**src/rtl/digit_scroll_display.sv**
```systemverilog
// Paged 7-segment viewer for a buffered decimal digit string.
// LOAD collects digits over valid/ready; SHOW pages through them on a timer or step pulses.
module digit_scroll_display #(
  parameter int unsigned NUM_HEX     = 6,
  parameter int unsigned IDX_DIGITS  = 2,
  parameter int unsigned DEPTH       = 150,
  parameter int unsigned STEP        = 4,
  parameter int unsigned TICK_CYCLES = 50_000_000
) (
  input  logic                   clk,
  input  logic                   rst,
  input  logic                   clear,
  input  logic                   in_valid,
  input  logic [3:0]             in_digit,
  input  logic                   in_last,
  output logic                   in_ready,
  input  logic                   mode_auto,
  input  logic                   pause,
  input  logic                   step_next,
  input  logic                   step_prev,
  output logic [7*NUM_HEX-1:0]   hex,
  output logic [11:0]            page,
  output logic [11:0]            count,
  output logic                   loaded
);

  localparam int unsigned W   = NUM_HEX - IDX_DIGITS;
  localparam int unsigned CW  = 12;
  localparam int unsigned CW1 = CW + 1;
  localparam int unsigned AW  = 16;
  localparam int unsigned BW  = (DEPTH > 1) ? $clog2(DEPTH) : 1;
  localparam int unsigned TW  = (TICK_CYCLES > 1) ? $clog2(TICK_CYCLES) : 1;

  typedef enum logic {LOAD, SHOW} state_t;

  state_t               state_q, state_d;
  logic [CW-1:0]        count_q, count_d;
  logic [CW-1:0]        page_q, page_d;
  logic [TW-1:0]        timer_q, timer_d;
  logic [7*NUM_HEX-1:0] hex_q, hex_d;
  logic                 loaded_q;
  logic [3:0]           buf_q [DEPTH];
  logic                 we_c;
  logic                 tick_c;
  logic [CW-1:0]        last_page_c;
  logic [CW-1:0]        page_inc_c;
  logic [CW-1:0]        page_dec_c;

  function automatic logic [6:0] seg7(input logic [3:0] d);
    case (d)
      4'd0:    seg7 = 7'h40;
      4'd1:    seg7 = 7'h79;
      4'd2:    seg7 = 7'h24;
      4'd3:    seg7 = 7'h30;
      4'd4:    seg7 = 7'h19;
      4'd5:    seg7 = 7'h12;
      4'd6:    seg7 = 7'h02;
      4'd7:    seg7 = 7'h78;
      4'd8:    seg7 = 7'h00;
      4'd9:    seg7 = 7'h10;
      default: seg7 = 7'h7F;
    endcase
  endfunction

  assign in_ready    = (state_q == LOAD) && (count_q < CW'(DEPTH));
  assign tick_c      = (timer_q == TW'(TICK_CYCLES - 1));
  // Last page index is ceil(count/STEP)-1; only meaningful in SHOW where count >= 1.
  assign last_page_c = CW'((CW1'(count_q) + CW1'(STEP - 1)) / CW1'(STEP)) - CW'(1);
  assign page_inc_c  = (page_q == last_page_c) ? '0 : page_q + CW'(1);
  assign page_dec_c  = (page_q == '0) ? last_page_c : page_q - CW'(1);

  always_comb begin
    state_d = state_q;
    count_d = count_q;
    page_d  = page_q;
    timer_d = timer_q;
    we_c    = 1'b0;
    if (clear) begin
      state_d = LOAD;
      count_d = '0;
      page_d  = '0;
      timer_d = '0;
    end else begin
      case (state_q)
        LOAD: begin
          page_d  = '0;
          timer_d = '0;
          if (in_valid && in_ready) begin
            we_c    = 1'b1;
            count_d = count_q + CW'(1);
            if (in_last || (count_d == CW'(DEPTH))) state_d = SHOW;
          end
        end
        SHOW: begin
          // Step pulses override the timer; opposing pulses cancel but still restart it.
          if (step_next || step_prev) begin
            timer_d = '0;
            if (step_next && !step_prev)      page_d = page_inc_c;
            else if (step_prev && !step_next) page_d = page_dec_c;
          end else if (mode_auto && !pause) begin
            if (tick_c) begin
              timer_d = '0;
              page_d  = page_inc_c;
            end else begin
              timer_d = timer_q + TW'(1);
            end
          end
        end
        default: state_d = LOAD;
      endcase
    end
  end

  always_comb begin : p_render
    logic [AW-1:0] idx;
    logic [CW-1:0] pv;
    logic [3:0]    dig;
    hex_d = '1;
    idx   = '0;
    pv    = page_q;
    dig   = 4'hF;
    if (!clear && (state_q == SHOW)) begin
      for (int unsigned k = 0; k < W; k++) begin
        idx = AW'(page_q) * AW'(STEP) + AW'(k);
        dig = (idx < AW'(count_q)) ? buf_q[idx[BW-1:0]] : 4'hF;
        hex_d[7*(W-1-k) +: 7] = seg7(dig);
      end
      for (int unsigned j = 0; j < IDX_DIGITS; j++) begin
        hex_d[7*(W+j) +: 7] = seg7(4'(pv % CW'(10)));
        pv = pv / CW'(10);
      end
    end
  end

  always_ff @(posedge clk or posedge rst) begin
    if (rst) begin
      state_q  <= LOAD;
      count_q  <= '0;
      page_q   <= '0;
      timer_q  <= '0;
      hex_q    <= '1;
      loaded_q <= 1'b0;
    end else begin
      state_q  <= state_d;
      count_q  <= count_d;
      page_q   <= page_d;
      timer_q  <= timer_d;
      hex_q    <= hex_d;
      loaded_q <= (state_d == SHOW);
    end
  end

  always_ff @(posedge clk) begin
    if (we_c) buf_q[count_q[BW-1:0]] <= in_digit;
  end

  assign hex    = hex_q;
  assign page   = page_q;
  assign count  = count_q;
  assign loaded = loaded_q;

endmodule

```
**config.mk**
```make
export PLATFORM = ihp-sg13g2
export DESIGN_NAME = digit_scroll_display
export DESIGN_NICKNAME = d
export VERILOG_FILES = /design/src/rtl/digit_scroll_display.sv
export SDC_FILE = /design/constraint.sdc
export NUM_CORES = 1
export LEC_CHECK = 0
export ABC_AREA = 1
export BUFFER_PORTS_ARGS = -buffer_cell sg13g2_buf_2
export CAP_MARGIN = 20
export CELL_PAD_IN_SITES_DETAIL_PLACEMENT = 0
export CELL_PAD_IN_SITES_GLOBAL_PLACEMENT = 1
export CORE_MARGIN = 24
export CORE_UTILIZATION = 53
export DETAILED_ROUTE_END_ITERATION = 10
export PLACE_DENSITY = 0.94
export SYNTH_ARGS = -nofsm -noshare
export SYNTH_HDL_FRONTEND = slang
export SYNTH_SLANG_ARGS = --single-unit
```
**constraint.sdc**
```tcl
create_clock -name clk -period 7.6 [get_ports clk]
set_input_delay 1.52 -clock clk [delete_from_list [all_inputs] [get_ports clk]]
set_output_delay 1.52 -clock clk [all_outputs]
set_load 0.02 [all_outputs]
```
==> run metrics, run 1 <==
Die ar. 0.151 mm2; initial antenna violation count 0; GR Layer Usage Metal2 26.5%; hold-fix buffers at CTS 0; Worst-path clk slew 20 ps; DR pass1 iterations 5; # Taps 0; grt Metal4 use 0.0711%; Power Total 0.00939 W; WHS Path Cells 2; synthesized area 0.0617 mm2; Slew Viols, Final 0; diode count 0; CP Launch Type flip-flop; simple-gate portion of the synthesized area 20.2%; R2R depth 36; gr busiest metal Metal2; pins over their fanout limit 1; final worst-path cycle share 49.3%; DRC Markers 0; worst reg2reg endpoint hex[31]; Placer Congestion 0.513; critical path fanouts, max 6; Critical Path End Type flip-flop; IO Port Bufs 80; Max Cap Violations 0; Num CTS Buffers 104; layout net count 4714; WS Path Type flip-flop to flip-flop; Distinct cells, synth 31; Total GRT Usage 11.0%; Root Buffer buf_16; vias in the first global route 28.6k; Filler Cell Count 5871; fin cells 4709; Area Growth Syn to Fin 15.0%; dominant synthesized flop cell dfrbpq_1; first-pass GRT wire length 201 mm; r2r setup slk 3850 ps; RSZ-0062 raised after global routing no; worst slew pin tran 858 ps; FF-to-FF Start page[11]; CP arrival 3970 ps; hold crit path type flip-flop to flip-flop; status finished with violations; Post-synth top cells nand2_1, dfrbpq_1, o21ai_1, buf_1, nand3_1; compound-cell area share of the yosys netlist 17.0%; share of the synthesized area in the top cell type 55.0%; Crit-path slowest cell dfrbpq_1; Max-slew headroom 65.8%; Die Height 389 um; Final min period 3750 ps; cell mode on critical path nand2_2; Yosys reg bits 693; Metal3 GRT Util 18.2%; Sink Count 693; Clock Latency Late Sink 360 ps; synthesized area per cell 15.3 um2; main combinational cell family by area after synthesis simple AND/OR/NAND/NOR gates; Layout Utilization 61.9%; CTS H-tree lvls 4; mux share of post-synthesis cell area 0.0588%; most common cell in the netlist nand2_1; 1st-iter DRT viols 1698; Min-Delay Endpoint timer_q[14]; setup bufs post-CTS 0; top cells by area, synth dfrbpq_1, nand2_1, o21ai_1; drt total wl 131 mm; post-DP HPWL 98.5 mm; per-cell routed wire length 27.9 um; Yosys Warn Count 1; peak supply drop 4.74 mV; Critical Path Max Stage Delay 230 ps; Core Region 0.115 mm2; sequential element share of the synthesized area 55.0%; setup violators final 0; post-route ant nets 0; Crit path required time 7820 ps; layout cell share with drive strength beyond 1 5.08%; f_max 0.267 GHz; largest net degree at the start of global routing 17; Chip Width 389 um; Final Hold Violating Endpoints 0; Setup Skew 32.3 ps; PwrDens 132 mW/mm2; Mapped Cells 4028; Initial Util 53.8%; Resized Gates After CTS 0; Cell Rows 89; cell taking the most area after synthesis dfrbpq_1; setup TNS 0 ps; CTS max path bufs 3; CTS tree built; Vias 29.4k; Via-to-Cell Ratio 6.25; placed insts 4595; failing checks max-fanout violations; leak pwr 3090 nW; HP Start timer_q[14]; grt total ovfl 0; xor/xnor share of the synthesized area 0.659%; Ports 81
-- registers in the layout, summed over array words and instances (netlist names) --
signal and flops:
count 12, loaded 1, page 12, hex 42, timer_q 26, buf_q 600
-- worst max-delay path: cells and delay by family (launching register included) --
| kind | cells | cell delay (ps) |
|---|---|---|
| flip-flops | 1 | 230 |
| AND/OR/NAND/NOR | 32 | 2870 |
| buffers and inverters | 1 | 180 |
| AO/OA/AOI/OAI | 3 | 340 |
-- report_power, final --
part	internal [W]	total [W]	switching [W]
Combinational	0.000312	0.00105	0.000738
Sequential	0.00504	0.00507	0.0000276
Clock	0.00217	0.00327	0.00110
Total	0.00752	0.00939	0.00186
-- worst max-delay path by stage --
stage                        start  endpoint  cells after the start
after CTS                 page[11]   hex[31]                     36
after global placement       clear   page[4]                     14
after detailed placement     clear   page[2]                     13
after floorplan                rst  count[0]                      1
after global routing      page[11]   hex[41]                     40
final                     page[11]   hex[31]                     36
-- placed cells by master, fill, tap and decap left out, types with 27 or more instances in the layout --
cell,n
nand2_2,34
inv_1,214
nor2_1,168
xnor2_1,27
nor2b_1,34
o21ai_1,690
nand4_1,39
nand2_1,990
buf_2,80
dfrbpq_1,693
buf_1,289
tiehi,600
nand3_1,225
a21oi_1,144
nor3_1,48
buf_16,113
a22oi_1,219
-- metal layers --
layer   vias to the layer above  wire, um
Metal5                        -        38
Metal2                    13800     65500
Metal1                    14800         -
Metal3                      840     60100
Metal4                        8      5710
-- kinds of logic (layout without fill, tap and decap cells) --
group | Yosys count | in the layout
AND/OR/NAND/NOR | 1587 | 1587
AO/OA/AOI/OAI | 1092 | 1092
flip-flops | 693 | 693
buffers and inverters | 625 | 707
XOR/XNOR | 28 | 28
multiplexers | 2 | 2
other | 1 | 600
-- stage by stage --
| stage | setup slack (ps) | instance area, um2 | hold slack (ps) |
|---|---|---|---|
| floorplan | 4270 | 66000 | 262 |
| global placement | 3880 | 65800 | 276 |
| detailed placement | 3820 | 65800 | 279 |
| CTS | 3890 | 70900 | 282 |
| global route | 3330 | 70900 | 296 |
| finish | 3850 | 70900 | 284 |
-- layout make-up --
cell class	count	area [um2]	share of cell area, %
Timing Repair Buffer	369	2820	3.98
Inverter	224	1240	1.75
Tie cell	600	4350	6.14
Sequential cell	693	33900	47.9
Multi-Input combinational cell	2709	23400	33.0
Clock buffer	114	5150	7.26
Power figures use the tool's default switching activity.
==> inputs of run 2 (changes only) <==
--- a/config.mk
+++ b/config.mk
@@ -5,7 +5,7 @@
 export SDC_FILE = /design/constraint.sdc
 export NUM_CORES = 1
 export LEC_CHECK = 0
-export ABC_AREA = 1
+export ABC_AREA = 0
 export BUFFER_PORTS_ARGS = -buffer_cell sg13g2_buf_2
 export CAP_MARGIN = 20
 export CELL_PAD_IN_SITES_DETAIL_PLACEMENT = 0
@@ -13,7 +13,7 @@
 export CORE_MARGIN = 24
 export CORE_UTILIZATION = 53
 export DETAILED_ROUTE_END_ITERATION = 10
-export PLACE_DENSITY = 0.94
+export PLACE_DENSITY = 0.89
 export SYNTH_ARGS = -nofsm -noshare
 export SYNTH_HDL_FRONTEND = slang
 export SYNTH_SLANG_ARGS = --single-unit
==> constraint.sdc (replaced) <==
create_clock -name clk -period 3.95 [get_ports clk]
set_input_delay 0.79 -clock clk [delete_from_list [all_inputs] [get_ports clk]]
set_output_delay 0.79 -clock clk [all_outputs]
set_load 0.02 [all_outputs]
==> run 2 against run 1 <==
Core utilization down 0.55 points; the flow still finishes with violations (max-fanout violations); highest routed layer unchanged; via count down 19%; final cell count down 20%.
==> run metrics, run 2 <==
critical path fanouts, max 8 (was 6); CP arrival 3450 ps (was 3970 ps); # Taps 0 (unchanged); Die ar. 0.161 mm2 (was 0.151 mm2); first-pass GRT wire length 183 mm (was 201 mm); worst slew pin tran 586 ps (was 858 ps); Critical Path End Type flip-flop (unchanged); Distinct cells, synth 42 (was 31); layout cell share with drive strength beyond 1 7.09% (was 5.08%); mux share of post-synthesis cell area 27.7% (was 0.0588%); status finished with violations (unchanged); Crit path required time 4180 ps (was 7820 ps); top cells by area, synth dfrbpq_1, mux2_1, mux4_1 (was dfrbpq_1, nand2_1, o21ai_1); Mapped Cells 2993 (was 4028); xor/xnor share of the synthesized area 1.36% (was 0.659%); most common cell in the netlist dfrbpq_1 (was nand2_1); WS Path Type flip-flop to flip-flop (unchanged); simple-gate portion of the synthesized area 9.38% (was 20.2%); Core Region 0.123 mm2 (was 0.115 mm2); Yosys Warn Count 1 (unchanged); CTS H-tree lvls 4 (unchanged); worst setup path start page[11] (unchanged); Placement Setup Slack 800 ps (was 3820 ps); Via-to-Cell Ratio 6.31 (was 6.25); worst reg2reg endpoint hex[41] (was hex[31]); Root Buffer buf_16 (unchanged); failing checks max-fanout violations (unchanged); 1st-iter DRT viols 1416 (was 1698); sequential element share of the synthesized area 51.5% (was 55.0%); FF-to-FF Start page[11] (unchanged); Critical Path Max Stage Delay 410 ps (was 230 ps); DR pass1 iterations 5 (unchanged); main combinational cell family by area after synthesis multiplexers (was simple AND/OR/NAND/NOR gates); max reg flops 600 (unchanged); Cell Rows 92 (was 89); drt total wl 121 mm (was 131 mm); Slew Viols, Final 0 (unchanged); setup violators final 0 (unchanged); Num CTS Buffers 104 (unchanged); Max-slew headroom 76.6% (was 65.8%); DRC Markers 0 (unchanged); final worst-path cycle share 81.5% (was 49.3%); synthesized area per cell 22.0 um2 (was 15.3 um2); commonest non-fill, non-tap cell in the layout dfrbpq_1 (was nand2_1); setup TNS 0 ps (unchanged); most frequent cells in the layout dfrbpq_1, mux2_1, tiehi, buf_1, nor2_1 (was nand2_1, dfrbpq_1, o21ai_1, tiehi, buf_1); post-DP HPWL 91.4 mm (was 98.5 mm); compound-cell area share of the yosys netlist 4.50% (was 17.0%); Initial Util 53.8% (about the same); CTS max path bufs 3 (unchanged); Sink Count 693 (unchanged); CP Launch Type flip-flop (unchanged); Final Hold Violating Endpoints 0 (unchanged); largest net degree at the start of global routing 17 (unchanged); Placer Congestion 0.520 (was 0.513); Final min period 3220 ps (was 3750 ps); hold-fix buffers at CTS 0 (unchanged); Yosys reg bits 693 (unchanged); dominant synthesized flop cell dfrbpq_1 (unchanged); IO Port Bufs 80 (unchanged); Vias 23.8k (was 29.4k); hold crit path type flip-flop to flip-flop (unchanged); r2r setup slk 730 ps (was 3850 ps); per-cell routed wire length 32.0 um (was 27.9 um); leak pwr 3440 nW (was 3090 nW); Worst Setup EP hex[41] (was hex[31]); Crit-path slowest cell a221oi_1 (was dfrbpq_1); PwrDens 229 mW/mm2 (was 132 mW/mm2); CTS tree built (unchanged); Max Cap Violations 0 (unchanged); Ports 81 (unchanged); initial antenna violation count 0 (unchanged); Resized Gates After CTS 0 (unchanged); Die Height 401 um (was 389 um); Post-synth top cells dfrbpq_1, mux2_1, nor2_1, buf_1, mux4_1 (was nand2_1, dfrbpq_1, o21ai_1, buf_1, nand3_1); cell taking the most area after synthesis dfrbpq_1 (unchanged); Layout Utilization 61.3% (was 61.9%); Total GRT Usage 9.68% (was 11.0%); R2R depth 16 (was 36); synthesized area 0.0660 mm2 (was 0.0617 mm2); f_max 0.310 GHz (was 0.267 GHz); peak supply drop 5.67 mV (was 4.74 mV); setup ws final 729 ps (was 3850 ps); Filler Cell Count 5817 (was 5871); setup bufs post-CTS 0 (unchanged); vias in the first global route 25.0k (was 28.6k); RSZ-0062 raised after global routing no (unchanged); Setup Skew 8.27 ps (was 32.3 ps); Area Growth Syn to Fin 14.0% (was 15.0%); layout net count 3772 (was 4714); post-route ant nets 0 (unchanged); cell mode on critical path buf_1 (was nand2_2); Clock Latency Late Sink 350 ps (was 360 ps); Worst-path clk slew 30 ps (was 20 ps); share of the synthesized area in the top cell type 51.5% (was 55.0%); Chip Width 401 um (was 389 um); pins over their fanout limit 1 (unchanged); diode count 0 (unchanged); grt total ovfl 0 (unchanged); CP Cell Sequence buf_1 > buf_1 > nand2b_1 > mux2_1 > and4_1 > a221oi_1 > nand2_2 > a21o_1 > a221oi_1 > mux2_2 > nor2_2 > o21ai_1 > buf_1 > nand3_1 > a21oi_1 > nor3_2
-- run 2: cell types whose count changed in the layout (fill, tap and decap cells not counted), sizes merged, moves of 23 or more --
cell / before / now
nor2: 169 / 288
mux2: 2 / 637
xor2: 1 / 24
mux4: 0 / 176
nand3: 225 / 59
nand2b: 17 / 43
a21oi: 144 / 98
a22oi: 219 / 24
nand2: 1024 / 130
o21ai: 690 / 119
inv: 224 / 81
and2: 11 / 35
-- run 2: kinds of logic (layout without fill, tap and decap cells) --
kind of cell	Yosys count	count (layout)
compound gates	294	294
xor+xnor	62	62
buf+inv	407	582
flops	693	693
mux	813	813
other cells	1	600
simple gates	723	723
-- run 2: final cells by class --
type / count / area (um2) / area share [%]
Clock buffer: 114 / 5150 / 6.85
Inverter: 81 / 452 / 0.601
Multi-Input combinational cell: 1892 / 28300 / 37.7
Sequential cell: 693 / 33900 / 45.1
Tie cell: 600 / 4350 / 5.79
Timing Repair Buffer: 387 / 3000 / 3.98
-- run 2: how the worst min path moves through the flow --
stage / startpoint / end / cells past startpoint / slack, ps
6_report: buf_q[68][0] / buf_q[68][0] / 1 / 310
5_1_grt: buf_q[5][0] / buf_q[5][0] / 1 / 320
4_1_cts: buf_q[67][2] / buf_q[67][2] / 1 / 320
3_5_place_dp: buf_q[50][3] / buf_q[50][3] / 1 / 310
3_3_place_gp: buf_q[147][1] / buf_q[147][1] / 1 / 310
2_1_floorplan: timer_q[14] / timer_q[14] / 2 / 290
-- run 2: worst max-delay path: cells and delay by family (launching register included) --
kind,cells,cell delay [ps]
AO/OA/AOI/OAI,5,1240
buffers and inverters,3,580
AND/OR/NAND/NOR,6,590
multiplexers,2,430
flip-flops,1,260
-- run 2: report_power, final --
group / switching [W] / internal, W
clock network: 0.00209 / 0.00417
logic: 0.000746 / 0.000536
registers: 0.0000298 / 0.00962
-- run 2: metal layers --
layer   global-route usage (%)  vias up  wire [um]
Metal1                       -    12300          -
Metal5                       0        -         24
Metal4                  0.0209        4       2360
Metal3                    16.0      388      55000
Metal2                    23.3    11100      63200
-- run 2: per-stage QoR --
step / hold slack, ps / area, um2 / power, W / std cells
2_1_floorplan: 295 / 70300 / 0.0107 / 3592
3_3_place_gp: 307 / 70100 / 0.0110 / 3653
3_5_place_dp: 309 / 70100 / 0.0110 / 3653
4_1_cts: 317 / 75200 / 0.0172 / 3767
5_1_grt: 321 / 75200 / 0.0176 / 3767
6_report: 314 / 75200 / 0.0172 / 3767
==> inputs of run 3 (changes only) <==
==> constraint.sdc (replaced) <==
create_clock -name clk -period 3.1 [get_ports clk]
set_input_delay 0.62 -clock clk [delete_from_list [all_inputs] [get_ports clk]]
set_output_delay 0.62 -clock clk [all_outputs]
set_load 0.02 [all_outputs]
==> run 3 against run 2 <==
The flow still finishes with violations (max-fanout violations); flip-flop and latch count unchanged; clock-buffer cell count did not move; total power increased by 28%; clock power increased by 28%; fmax rose by 15%; sequential share of layout area fell by 0.22 points; core utilization up 0.30 points; combinational power grew 29%; critical endpoint is now hex[38].
==> run metrics, run 3 (synthesis gave the netlist of run 2 again) <==
Placer Congestion 0.517 (was 0.520); RSZ-0062 raised after global routing no (unchanged); Power Total 0.0219 W (was 0.0172 W); WHS Path Cells 1 (unchanged); worst reg2reg endpoint hex[38] (was hex[41]); Sink Count 693 (unchanged); leak pwr 3430 nW (was 3440 nW); grt total ovfl 0 (unchanged); Resized Gates After CTS 0 (unchanged); Ports 81 (unchanged); Setup Skew 33.3 ps (was 8.27 ps); placed inst area 0.0703 mm2 (was 0.0701 mm2); worst slew pin tran 724 ps (was 586 ps); HP Start buf_q[1][3] (was buf_q[68][0]); Chip Width 401 um (unchanged); grt Metal4 use 0.175% (was 0.0209%); Clock Latency Late Sink 370 ps (was 350 ps); commonest non-fill, non-tap cell in the layout dfrbpq_1 (unchanged); peak supply drop 5.28 mV (was 5.67 mV); WS Path Type flip-flop to flip-flop (unchanged); vias in the first global route 25.4k (was 25.0k); Max Cap Violations 0 (unchanged); setup violators final 0 (unchanged); Total GRT Usage 9.69% (was 9.68%); FF-to-FF Start page[6] (was page[11]); Num CTS Buffers 104 (unchanged); CTS max path bufs 3 (unchanged); Initial Util 53.8% (unchanged); post-route ant nets 0 (unchanged); Min-Delay Endpoint buf_q[1][3] (was buf_q[68][0]); drt total wl 120 mm (was 121 mm); IO Port Bufs 80 (unchanged); # Taps 0 (unchanged); Final Hold Violating Endpoints 0 (unchanged); Core Region 0.123 mm2 (unchanged); diode count 0 (unchanged); R2R depth 15 (was 16); Filler Cell Count 5758 (was 5817); per-cell routed wire length 31.6 um (was 32.0 um); GR Layer Usage Metal2 23.5% (was 23.3%); Root Buffer buf_16 (unchanged); gr busiest metal Metal2 (unchanged); Placement Setup Slack 105 ps (was 800 ps); Worst-path clk slew 20 ps (was 30 ps); Die Height 401 um (unchanged); hold-fix buffers at CTS 0 (unchanged); max reg flops 600 (unchanged); final instance area 0.0756 mm2 (was 0.0752 mm2); Crit path required time 3330 ps (was 4180 ps); post-DP HPWL 91.7 mm (was 91.4 mm); setup ws final 304 ps (was 729 ps); setup TNS 0 ps (unchanged); first-pass GRT wire length 184 mm (was 183 mm); most frequent cells in the layout dfrbpq_1, mux2_1, tiehi, buf_1, nor2_1 (unchanged); Cell Rows 92 (unchanged); Area Growth Syn to Fin 14.6% (was 14.0%); CP Launch Type flip-flop (unchanged); hold crit path type flip-flop to flip-flop (unchanged); r2r setup slk 300 ps (was 730 ps); CTS tree built (unchanged); Critical Path End Type flip-flop (unchanged); critical path fanouts, max 8 (unchanged); Via-to-Cell Ratio 6.34 (was 6.31); largest net degree at the start of global routing 17 (unchanged); CP arrival 3020 ps (was 3450 ps); Slew Viols, Final 0 (unchanged); PwrDens 290 mW/mm2 (was 229 mW/mm2); CTS H-tree lvls 4 (unchanged); DR pass1 iterations 5 (unchanged); initial antenna violation count 1 (was 0); layout cell share with drive strength beyond 1 7.66% (was 7.09%); Layout Utilization 61.6% (was 61.3%); status finished with violations (unchanged); Max-slew headroom 71.1% (was 76.6%); layout net count 3806 (was 3772); failing checks max-fanout violations (unchanged); 1st-iter DRT viols 1405 (was 1416); Final min period 2800 ps (was 3220 ps); pins over their fanout limit 1 (unchanged); Vias 24.1k (was 23.8k); f_max 0.358 GHz (was 0.310 GHz); DRC Markers 0 (unchanged); Metal3 GRT Util 15.8% (was 16.0%); final worst-path cycle share 90.2% (was 81.5%); Die ar. 0.161 mm2 (unchanged)
-- run 3: power breakdown --
group | switching (W) | internal, W
logic | 0.000946 | 0.000700
clock network | 0.00267 | 0.00531
registers | 0.0000372 | 0.0123
-- run 3: repair_timing --
item | CTS | global route
setup buffers | 0 | 15
hold endpoints to repair | 0 | 0
setup endpoints to repair | 0 | 14
-- run 3: worst max-delay path, stage by stage, from the launching register on --
cell,delay (ps)
dfrbpq_1,240
buf_1,200
nor2_2,140
and2_1,110
a221oi_1,200
o21ai_1,150
buf_1,150
a22oi_1,110
nand4_1,180
nor2_1,290
o21ai_1,130
mux2_1,130
o21ai_1,170
mux2_1,210
o21ai_1,110
and3_1,140
-- run 3: cell type report --
class                           instances  area, um2  share of cell area, %
Clock buffer                          114       5150                   6.81
Inverter                               81        452                  0.598
Sequential cell                       693      33900                   44.9
Tie cell                              600       4350                   5.76
Multi-Input combinational cell       1892      28300                   37.5
Timing Repair Buffer                  421       3370                   4.46
-- run 3: worst max path at each step --
stage                       start        to  slack [ps]
after floorplan               rst  count[0]         670
after global placement    page[9]   hex[35]         160
after detailed placement  page[9]   hex[35]         110
after CTS                 page[9]   hex[38]          90
after global routing      page[6]   hex[38]          60
final                     page[6]   hex[38]         300
-- run 3: routing by layer --
metal | share of wire (%) | routed length (um)
Metal5 | 0.042 | 51
Metal3 | 45 | 54100
Metal4 | 3.0 | 3640
Metal2 | 52 | 62400
-- run 3: metrics by stage --
stage / std cells / hold slack (ps)
detailed placement: 3672 / 309
global route: 3801 / 321
CTS: 3786 / 316
finish: 3801 / 314
global placement: 3672 / 308
floorplan: 3592 / 295
